`config.mk`:
```
export PLATFORM = asap7
export DESIGN_NAME = hawk_walk_timer
export DESIGN_NICKNAME = d
export VERILOG_FILES = /design/src/rtl/hawk_walk_timer_pkg.sv /design/src/rtl/hawk_walk_timer_tick.sv /design/src/rtl/hawk_walk_timer.sv
export SDC_FILE = /design/constraint.sdc
export NUM_CORES = 1
export LEC_CHECK = 0
export ABC_AREA = 1
export BUFFER_PORTS_ARGS = -buffer_cell BUFx3_ASAP7_75t_R
export CAP_MARGIN = 25
export CORE_MARGIN = 1.2
export CORE_UTILIZATION = 45
export CORNER = WC
export DETAILED_ROUTE_END_ITERATION = 10
export GPL_ROUTABILITY_DRIVEN = 0
export PLACE_DENSITY = 0.71
export SLEW_MARGIN = 20
export SYNTH_ARGS = -nofsm -noshare
export SYNTH_HDL_FRONTEND = slang
export SYNTH_SLANG_ARGS = --single-unit
```
`constraint.sdc`:
```
# times in ps, capacitances in fF
create_clock -name clk -period 640 [get_ports clk]
set_clock_uncertainty 10 [all_clocks]
set_input_delay 0 -clock clk [delete_from_list [all_inputs] [get_ports clk]]
set_output_delay 0 -clock clk [all_outputs]
set_load 3 [all_outputs]
```
`src/rtl/hawk_walk_timer_pkg.sv`:
```
// ----------------------------------------------------------------------------
// hawk_walk_timer_pkg
// Shared definitions for the HAWK walk-interval timer and the HAWK sequencing
// FSM: timer state encodings, default timing parameters and the binary-to-BCD
// helper used by the countdown display path.
// Ports: none (package).
// ----------------------------------------------------------------------------
package hawk_walk_timer_pkg;

  // Default timing: 100 MHz clock, 15 s walk interval.
  localparam int DEF_TICK_DIV  = 100_000_000;
  localparam int DEF_WALK_SECS = 15;

  // Encodings are shared with the sequencing FSM; keep them fixed.
  typedef enum logic [1:0] {
    ST_IDLE = 2'd0,
    ST_RUN  = 2'd1,
    ST_DONE = 2'd2
  } timer_state_e;

  // Binary 0..63 to two BCD digits {tens, ones} by repeated compare/subtract.
  // Six passes are enough because 63 needs at most six subtractions of 10.
  function automatic logic [7:0] bin_to_bcd(input logic [5:0] v);
    logic [5:0] rem;
    logic [3:0] tens;
    rem  = v;
    tens = 4'd0;
    for (int i = 0; i < 6; i++) begin
      if (rem >= 6'd10) begin
        rem  = rem - 6'd10;
        tens = tens + 4'd1;
      end else begin
        rem  = rem;
      end
    end
    return {tens, rem[3:0]};
  endfunction

endpackage

```
`src/rtl/hawk_walk_timer_tick.sv`:
```
// ----------------------------------------------------------------------------
// hawk_tick_prescaler
// Divides clk down to a one-cycle tick every TICK_DIV enabled cycles.
// Ports:
//   clk   in  system clock
//   reset in  asynchronous active-low reset
//   en    in  count enable; counter holds when low
//   clr   in  synchronous clear of the counter
//   tick  out high in the enabled cycle where the counter sits at TICK_DIV-1
// ----------------------------------------------------------------------------
module hawk_tick_prescaler
  import hawk_walk_timer_pkg::*;
#(
  parameter int TICK_DIV = DEF_TICK_DIV
) (
  input  logic clk,
  input  logic reset,
  input  logic en,
  input  logic clr,
  output logic tick
);

  localparam int PW = (TICK_DIV > 1) ? $clog2(TICK_DIV) : 1;
  localparam logic [PW-1:0] LAST = PW'(TICK_DIV - 1);

  logic [PW-1:0] cnt_q;
  logic [PW-1:0] cnt_d;

  // Next-count and tick decode.
  always_comb begin
    cnt_d = cnt_q;
    tick  = en && (cnt_q == LAST);
    if (clr) begin
      cnt_d = '0;
    end else if (en) begin
      if (cnt_q == LAST) begin
        cnt_d = '0;
      end else begin
        cnt_d = cnt_q + {{(PW-1){1'b0}}, 1'b1};
      end
    end else begin
      cnt_d = cnt_q;
    end
  end

  // Prescaler counter register.
  always_ff @(posedge clk or negedge reset) begin
    if (!reset) begin
      cnt_q <= '0;
    end else begin
      cnt_q <= cnt_d;
    end
  end

endmodule

```
`src/rtl/hawk_walk_timer.sv`:
```
// ----------------------------------------------------------------------------
// hawk_walk_timer
// Walk-interval timer beside the HAWK sequencing FSM. Runs while inc_count is
// high, pauses while it is low, and raises count once WALK_SECS seconds of
// run time have elapsed. count is held until clr_count. Also provides the
// seconds remaining for the pedestrian countdown display.
// Optional feature macro: HAWK_COUNTDOWN_BCD_EN (registered BCD digits of
// secs_left on bcd_tens / bcd_ones; when undefined both are constant 0).
// Ports:
//   clk        in  system clock
//   reset      in  asynchronous active-low reset
//   clr_count  in  synchronous clear (highest priority)
//   inc_count  in  run/advance while high
//   count      out walk interval elapsed (registered, sticky until clear)
//   tick       out one-cycle pulse on each counted second
//   secs_left  out WALK_SECS minus elapsed seconds (registered)
//   bcd_tens   out tens digit of secs_left
//   bcd_ones   out ones digit of secs_left
// ----------------------------------------------------------------------------
module hawk_walk_timer
  import hawk_walk_timer_pkg::*;
#(
  parameter int TICK_DIV  = DEF_TICK_DIV,
  parameter int WALK_SECS = DEF_WALK_SECS,
  parameter int SEC_W     = 6
) (
  input  logic             clk,
  input  logic             reset,
  input  logic             clr_count,
  input  logic             inc_count,
  output logic             count,
  output logic             tick,
  output logic [SEC_W-1:0] secs_left,
  output logic [3:0]       bcd_tens,
  output logic [3:0]       bcd_ones
);

  generate
    if (WALK_SECS < 1 || WALK_SECS > 63) begin : g_bad_walk_secs
      $error("hawk_walk_timer: WALK_SECS must be 1..63");
    end
    if (TICK_DIV < 2) begin : g_bad_tick_div
      $error("hawk_walk_timer: TICK_DIV must be >= 2");
    end
    if (SEC_W < 6) begin : g_bad_sec_w
      $error("hawk_walk_timer: SEC_W must be >= 6");
    end
  endgenerate

  localparam logic [SEC_W-1:0] WS      = SEC_W'(WALK_SECS);
  localparam logic [SEC_W-1:0] WS_LAST = SEC_W'(WALK_SECS - 1);

  timer_state_e     state_q, state_d;
  logic [SEC_W-1:0] elapsed_q, elapsed_d;
  logic [SEC_W-1:0] secs_left_q, secs_left_d;
  logic             count_q, count_d;
  logic             presc_en_s;
  logic             tick_s;

  // Prescaler only advances while running and not being cleared; frozen in DONE.
  assign presc_en_s = inc_count && !clr_count && (state_q != ST_DONE);

  hawk_tick_prescaler #(
    .TICK_DIV (TICK_DIV)
  ) u_prescaler (
    .clk   (clk),
    .reset (reset),
    .en    (presc_en_s),
    .clr   (clr_count),
    .tick  (tick_s)
  );

  assign tick = tick_s;

  // Next-state and elapsed-seconds logic; clear beats everything.
  always_comb begin
    state_d   = state_q;
    elapsed_d = elapsed_q;
    count_d   = count_q;
    if (clr_count) begin
      state_d   = ST_IDLE;
      elapsed_d = '0;
      count_d   = 1'b0;
    end else begin
      case (state_q)
        ST_IDLE: begin
          if (inc_count) begin
            state_d = ST_RUN;
          end else begin
            state_d = ST_IDLE;
          end
        end
        ST_RUN: begin
          if (tick_s) begin
            if (elapsed_q == WS_LAST) begin
              elapsed_d = WS;
              state_d   = ST_DONE;
              count_d   = 1'b1;
            end else begin
              elapsed_d = elapsed_q + {{(SEC_W-1){1'b0}}, 1'b1};
            end
          end else begin
            elapsed_d = elapsed_q;
          end
        end
        ST_DONE: begin
          count_d = 1'b1;
        end
        default: begin
          state_d   = ST_IDLE;
          elapsed_d = '0;
          count_d   = 1'b0;
        end
      endcase
    end
    // elapsed never exceeds WALK_SECS, so this cannot underflow.
    secs_left_d = WS - elapsed_d;
  end

  // Timer state registers.
  always_ff @(posedge clk or negedge reset) begin
    if (!reset) begin
      state_q     <= ST_IDLE;
      elapsed_q   <= '0;
      count_q     <= 1'b0;
      secs_left_q <= WS;
    end else begin
      state_q     <= state_d;
      elapsed_q   <= elapsed_d;
      count_q     <= count_d;
      secs_left_q <= secs_left_d;
    end
  end

  assign count     = count_q;
  assign secs_left = secs_left_q;

`ifdef HAWK_COUNTDOWN_BCD_EN
  localparam logic [7:0] WS_BCD = bin_to_bcd(6'(WALK_SECS));

  logic [3:0] bcd_tens_q, bcd_ones_q;
  logic [7:0] bcd_d;

  // Convert the next secs_left so digits update on the same edge.
  always_comb begin
    bcd_d = bin_to_bcd(secs_left_d[5:0]);
  end

  // BCD digit registers.
  always_ff @(posedge clk or negedge reset) begin
    if (!reset) begin
      bcd_tens_q <= WS_BCD[7:4];
      bcd_ones_q <= WS_BCD[3:0];
    end else begin
      bcd_tens_q <= bcd_d[7:4];
      bcd_ones_q <= bcd_d[3:0];
    end
  end

  assign bcd_tens = bcd_tens_q;
  assign bcd_ones = bcd_ones_q;
`else
  assign bcd_tens = 4'h0;
  assign bcd_ones = 4'h0;
`endif

endmodule
```
==> key figures, run 1 <==
Routing
  • Initial DRC count: 35
  • Via density per instance: 6.133
  • DRC violations left: 0
  • DRT Pass-1 Iters: 4
  • ANT nets after route: 0
  • Avg WL per Cell: 1.626 um
  • Via count: 2901
  • Total wire length: 769 um

Power
  • Sequential share of power: 45.0%
  • Static Leak: 477.7 nW
  • Comb pwr share: 21.7%
  • Worst-case vdd ir drop: 0.7879 mV
  • Power per cell area: 1818 nW/um^2
  • Switching Fraction: 39.17%
  • Int Pwr: 0.05255 mW
  • Clock share of power: 33.3%
  • P_sw: 0.03415 mW

Timing
  • Setup Viol. Count Final: 0
  • Setup TNS: 0 ps
  • Final slew viol count: 0
  • RSZ-0062 raised after global routing: false
  • Min Clock Period, post-route: 514.3 ps
  • Worst slew pin tran: 130.3 ps
  • Fin crit share: 80.36%
  • Worst setup margin: 125.7 ps
  • Headroom to the max-slew limit: 59.29%
  • FMAX: 1944 MHz
  • Hold Vio Cnt, Final: 0

Finish
  • Multi-input gate area: 22.98 um^2
  • Final Instance Area: 47.95 um^2
  • Nets@finish: 406
  • FILL cells: 504
  • Area Overhead vs Synth: 12.33%
  • Layout cell share with drive strength beyond 1: 21.34%
  • Seq. cell area: 15.54 um^2
  • Number of diodes: 0
  • Core Util, Final: 52.50%

Die
  • IO Pins: 20
  • Initial Util: 46.74%
  • Die height: 12.14 um
  • Core ar.: 91.34 um^2
  • Die Wd: 12.14 um
  • Row count: 35
  • DIE AREA: 147.4 um^2

Worst setup path
  • Crit path max-delay family: simple AND/OR/NAND/NOR gates
  • Crit path DAT: 561 ps
  • Buf/Inv on CP: 3
  • Max stage delay on crit path: 148 ps
  • Startpoint Class: register
  • Crit Path Class: reg2reg
  • WP data required: 687 ps
  • Critical path's slowest cell: DFFASRHQNx1
  • Maximum fanout along the worst path: 10
  • Worst-path cell chain: INVx4 -> OAI21x1 -> BUFx2 -> AND2x4 -> INVx3 -> NAND2x1 -> OR2x2 -> AND3x1
  • CP endpoint kind: register

Clock network
  • Worst-path clk slew: 59 ps
  • Hold_buf cts: 13
  • CTS tree: done
  • Root Buffer: BUFx2
  • H-Tree Depth: 2
  • Longest Clk Path Bufs: 2
  • Post-CTS Setup Repair Bufs: 0
  • CTS Buf Count: 5
  • Worst skew pair latency: 83 ps
  • Clock Sinks: 41

Synth
  • XOR/XNOR share of the synthesized area: 1.913%
  • Synth cell types: 34
  • Compound-cell area share of the yosys netlist: 12.77%
  • Avg Cell Area, Syn: 0.1245 um^2
  • Adder-cell share of the synthesized area: 0%
  • Yosys warns: 1
  • Post-Syn Area: 42.69 um^2
  • Seq/Total Area, Yosys: 36.41%
  • Largest family of logic cells by synthesized area: simple AND/OR/NAND/NOR gates
  • Area share of and/or/nand/nor cells after synthesis: 39.14%
  • Seq cells post-synth: 41
  • Syn Inst Count: 343

Global routing
  • Wire length of the first global-routing pass: 1300 um
  • Gr usage total: 6.602%
  • Total grt overflow: 0
  • Vias in the first global route: 2729
  • Largest net degree at the start of global routing: 42

Min path
  • Hold Path Class: in2reg

Run
  • Max-cap viol count: 0

Placement
  • DP Area: 46.34 um^2
  • Setup WS pre-CTS: 137.6 ps
  • PortBufs: 11
  • Hpwl dp: 581.4 um

Outcome
  • Outcome: finished clean
-- per-stage QoR --
step | instances | hold slack (ps) | power, mW
finish | 473 | 4.551 | 0.08718
detailed placement | 452 | 24.86 | 0.05795
global placement | 452 | 24.83 | 0.05778
global route | 473 | 8.132 | 0.09073
CTS | 473 | 5.330 | 0.08749
floorplan | 390 | -52.84 | 0.05508
-- cell families (layout without fill, tap and decap cells) --
logic type,count (synthesis),after routing
AND/OR/NAND/NOR,173,173
XOR/XNOR,5,5
buffers and inverters,75,88
AO/OA/AOI/OAI,47,47
other,2,49
flip-flops,41,41
-- worst register-to-register path, stage delays in order (launching register included) --
cell         delay (ps)
DFFASRHQNx1         148
INVx4                33
OAI21x1              41
BUFx2                67
AND2x4               54
INVx3                34
NAND2x1              34
OR2x2                35
AND3x1               34
-- state kept, by name (all words and copies together) (netlist names) --
| register | flops |
|---|---|
| elapsed_q | 5 |
| secs_left | 6 |
| u_prescaler.cnt_q | 27 |
| state_q | 2 |
| count | 1 |
-- layer usage --
metal | track usage, % | vias up | wire [um]
M1 | - | 1136 | -
M6 | 0 | 0 | 3
M4 | 1.685 | 15 | 59
M5 | 1.296 | 3 | 12
M3 | 13.63 | 144 | 385
M2 | 15.44 | 1603 | 308
M7 | 0 | - | 0
-- power by group through the flow --
stage	Sequential, mW	Combinational, mW	Clock [mW]
after floorplan	0.0401	0.0149	0
after global placement	0.0404	0.0174	0
after CTS	0.0392	0.0189	0.0294
after global routing	0.0394	0.0202	0.0311
after detailed placement	0.0405	0.0175	0
final	0.0392	0.0190	0.0290
-- cells in the mapped netlist --
library cell	count	share of area, %
AND2x2	27	5.5
AND2x4	1	0.34
AND3x1	27	5.5
AND4x1	4	0.96
AO21x1	7	1.4
AO22x1	2	0.61
AO32x1	2	0.55
AOI211x1	1	0.41
AOI21x1	5	1.4
AOI221x1	1	0.48
BUFx2	18	3.1
BUFx3	2	0.41
DFFASRHQNx1	41	36
INVx1	47	4.8
INVx2	5	0.68
INVx3	1	0.17
INVx4	2	0.41
NAND2x1	40	8.2
NAND2x2	2	0.68
NAND3x1	10	3.8
NOR2x1	43	8.8
NOR2x2	4	1.4
NOR3x1	5	1.9
OA211x2	1	0.27
OA21x2	4	0.96
OAI21x1	22	6.0
OAI22x1	2	0.68
OR2x2	2	0.41
OR3x1	7	1.4
OR4x1	1	0.24
TIEHIx1	1	0.10
TIELOx1	1	0.10
XOR2x1	1	0.41
XOR2x2	4	1.5
-- area by class of cell --
| cell class | count | share of cell area [%] |
|---|---|---|
| multi-input combinational | 225 | 47.92 |
| sequential | 41 | 32.41 |
| inverter | 55 | 5.412 |
| tie | 49 | 4.469 |
| timing repair buffer | 25 | 4.287 |
| tap | 70 | 4.257 |
| clock buffer | 7 | 1.064 |
| clock inverter | 1 | 0.1824 |
-- cell usage in the layout, fill, tap and decap left out --
| cell | count |
|---|---|
| TIEHIx1 | 41 |
| OR3x1 | 7 |
| XOR2x2 | 4 |
| AOI211x1 | 1 |
| AND2x2 | 27 |
| BUFx6f | 1 |
| AND4x1 | 4 |
| OAI21x1 | 22 |
| AND3x1 | 27 |
| OR2x2 | 2 |
| NOR2x2 | 4 |
| BUFx3 | 11 |
| NOR2x1 | 43 |
| XOR2x1 | 1 |
| BUFx2 | 20 |
| AO22x1 | 2 |
| AOI221x1 | 1 |
| AOI21x1 | 5 |
| INVx2 | 5 |
| OR4x1 | 1 |
| AO21x1 | 7 |
| OAI22x1 | 2 |
| AO32x1 | 2 |
| INVx1 | 47 |
| NOR3x1 | 5 |
| OA21x2 | 4 |
| AND2x4 | 1 |
| NAND3x1 | 10 |
| INVx4 | 3 |
| NAND2x2 | 2 |
| TIELOx1 | 8 |
| OA211x2 | 1 |
| INVx3 | 1 |
| DFFASRHQNx1 | 41 |
| NAND2x1 | 40 |
-- final timing paths --
kind,startpoint,to,slack [ps],cells after the start
min in group asynchronous,reset,elapsed_q[0],17,6
max in group asynchronous,reset,secs_left[2],527,6
max,state_q[0],u_prescaler.cnt_q[14],126,8
min reg2reg,u_prescaler.cnt_q[26],u_prescaler.cnt_q[26],81,1
max reg2reg,state_q[0],u_prescaler.cnt_q[14],126,8
min,inc_count,u_prescaler.cnt_q[0],5,5
Power figures use the tool's default switching activity.
==> inputs of run 2 (changes only) <==
- ABC_AREA: 1 -> 0
- PLACE_DENSITY: 0.71 -> 0.72
- clock period: 640 -> 484 ps (I/O delays scaled with it)
==> run 2 against run 1 <==
  * The flow now finishes with violations (setup timing)
  * Power rose by 21%
  * Utilization increased by 7.1 points
  * Clock-buffer cell count is 1 lower
  * First-iteration DRC count is 60% higher
  * Synthesized cell count is 33% lower
  * Non-clock buffer count increased by 47
  * Register-to-register slack got worse by 150 ps
==> key figures, run 2 <==
Timing
  • Setup Viol. Count Final: 14
  • RSZ-0062 raised after global routing: true
  • Headroom to the max-slew limit: 67.60%
  • FMAX: 1984 MHz
  • Worst slew pin tran: 103.7 ps
  • Hold Vio Cnt, Final: 0
  • Final slew viol count: 0
  • Worst setup margin: -20.12 ps
  • Final hold slack: 2.825 ps
  • Fin crit share: 104.2%
  • Min Clock Period, post-route: 504.1 ps

Synth
  • Yosys warns: 1
  • Syn Inst Count: 230
  • Seq cells post-synth: 41
  • Post-synth top area cell: DFFASRHQNx1
  • Synth top area share: 46.57%
  • Ranking of synthesized cells by area: DFFASRHQNx1 47%, OR3x1 6.3%, AND3x1 4.5%
  • Post-synth top cells: 41 x DFFASRHQNx1, 24 x OR3x1, 23 x INVx1, 17 x AND3x1, 16 x BUFx2
  • Post-Syn Area: 33.37 um^2
  • Synth cell types: 37
  • Synth async-reset ratio: 100.0%
  • Avg Cell Area, Syn: 0.1451 um^2
  • Seq/Total Area, Yosys: 46.57%
  • Post-synth top flop: DFFASRHQNx1
  • Most common cell in the netlist: DFFASRHQNx1

Placement
  • Hpwl dp: 427.3 um
  • DP Area: 40.34 um^2
  • Setup WS pre-CTS: -14.75 ps
  • PortBufs: 11

Worst setup path
  • Worst-path cell chain: OR4x2 -> OR4x1 -> OR4x2 -> OR4x1 -> XOR2x2 -> AND2x2
  • Worst flop-to-flop path endpoint: u_prescaler.cnt_q[18]
  • Max stage delay on crit path: 105 ps
  • Critical path's slowest cell: DFFASRHQNx1
  • CP endpoint kind: register
  • Crit path DAT: 547 ps
  • Critical path depth: 6
  • Crit path max-delay family: simple AND/OR/NAND/NOR gates
  • FF-to-FF Start: u_prescaler.cnt_q[0]
  • Startpoint Class: register
  • Crit Path Class: reg2reg
  • Worst Setup SP: u_prescaler.cnt_q[0]
  • Maximum fanout along the worst path: 3
  • Flop-to-flop setup slack: -20 ps
  • Buf/Inv on CP: 0
  • Reg2Reg Depth: 6
  • WP data required: 527 ps
  • Critical Path Sink: u_prescaler.cnt_q[18]

Routing
  • Avg WL per Cell: 1.431 um
  • M4 wire len: 41 um
  • DRT Pass-1 Iters: 3
  • Initial DRC count: 56
  • Total wire length: 574 um
  • ANT nets after route: 0
  • M2 Routed Length: 248 um
  • Via density per instance: 5.950
  • Via count: 2386
  • DRC violations left: 0
  • M3 routed WL: 273 um

Finish
  • Biggest register: u_prescaler.cnt_q
  • Layout cell share with drive strength beyond 1: 36.28%
  • Most frequent cells in the layout: 55 x BUFx2, 41 x DFFASRHQNx1, 41 x TIEHIx1, 24 x OR3x1, 22 x INVx1
  • Max FFs per register: 27
  • Area Overhead vs Synth: 27.52%
  • Core Util, Final: 59.60%
  • Nets@finish: 343
  • Commonest non-fill, non-tap cell in the layout: BUFx2
  • Final Instance Area: 42.56 um^2
  • Number of diodes: 0

Die
  • Core ar.: 71.41 um^2
  • IO Pins: 20
  • Die Wd: 11.01 um
  • Row count: 31
  • Die height: 11.01 um
  • Initial Util: 46.73%
  • DIE AREA: 121.2 um^2

Global routing
  • Largest net degree at the start of global routing: 42
  • Gr usage total: 6.172%
  • Wire length of the first global-routing pass: 994 um
  • Total grt overflow: 0
  • Vias in the first global route: 2193

Clock network
  • Clock Sinks: 41
  • Longest Clk Path Bufs: 2
  • CTS tree: done
  • H-Tree Depth: 2
  • Worst skew pair latency: 80 ps
  • Root Buffer: BUFx2
  • CTS Buf Count: 5
  • Worst-path clk slew: 57 ps

Min path
  • Hold Path Class: in2reg

Outcome
  • Outcome: finished with violations
  • Failing checks: setup timing

Power
  • Static Leak: 470.9 nW
  • Worst-case vdd ir drop: 0.9177 mV
  • Power per cell area: 2486 nW/um^2

Run
  • Max-cap viol count: 0
run 2: cell types whose count changed in the layout (fill, tap and decap cells not counted), moves of 15 or more:
| cell | change |
|---|---|
| AND2x2 | -15 |
| BUFx2 | +35 |
| INVx1 | -25 |
| NAND2x1 | -28 |
| NOR2x1 | -39 |
| OR3x1 | +17 |
run 2: layer usage:
metal	track usage, %	up-vias	part of all wire, %
M1	-	938	-
M2	15.35	1339	43
M3	11.51	95	48
M4	1.841	14	7.1
M5	1.498	0	1.9
M6	0	0	0
M7	0	-	0
run 2: repair_timing:
| action | CTS | global route |
|---|---|---|
| pin swaps | 10 | 19 |
| endpoints found under the hold margin | 55 | 0 |
| setup buffers | 1 | 4 |
| hold buffers | 10 | 0 |
| setup endpoints to repair | 17 | 25 |
run 2: cell families after synthesis:
family,after synthesis,synth area share (%)
AND/OR/NAND/NOR,102,29.31
flip-flops,41,46.57
buffers and inverters,40,6.772
AO/OA/AOI/OAI,34,11.66
XOR/XNOR,11,5.417
other,2,0.2621
run 2: how the worst min path moves through the flow:
stage,from,endpoint,slack [ps],cells past startpoint
2_1_floorplan,reset,secs_left[0],-53,0
3_3_place_gp,clr_count,elapsed_q[0],32,2
3_5_place_dp,clr_count,elapsed_q[0],32,2
4_1_cts,inc_count,secs_left[4],0.1,5
5_1_grt,inc_count,secs_left[4],1,5
6_report,inc_count,secs_left[4],3,5
run 2: final cells by class:
cell class,count,area [um^2]
Inverter,23,1.021
Multi-Input combinational cell,147,15.54
Clock inverter,1,0.07290
Sequential cell,41,15.54
Timing Repair Buffer,72,5.861
Fill cell,400,28.85
Clock buffer,6,0.5686
Tap cell,62,1.808
Tie cell,49,2.143
run 2: power breakdown:
group	switching (mW)	internal, mW
registers	0.000555	0.0472
logic	0.0109	0.00604
clock network	0.0248	0.0158
total	0.0362	0.0691
run 2: through the flow:
stage	power (mW)	std cells	TNS, ps
after floorplan	0.06153	277	-273.8
after global placement	0.06521	379	-47.94
final	0.1058	401	-165.5
after global routing	0.1102	401	-389.4
after CTS	0.1064	397	-156.6
after detailed placement	0.06540	379	-90.48
run 2: tightest hold or removal path, delay by kind of cell:
kind | cells | cell delay, ps
AO/OA/AOI/OAI | 2 | 42
AND/OR/NAND/NOR | 1 | 29
buffers and inverters | 2 | 49
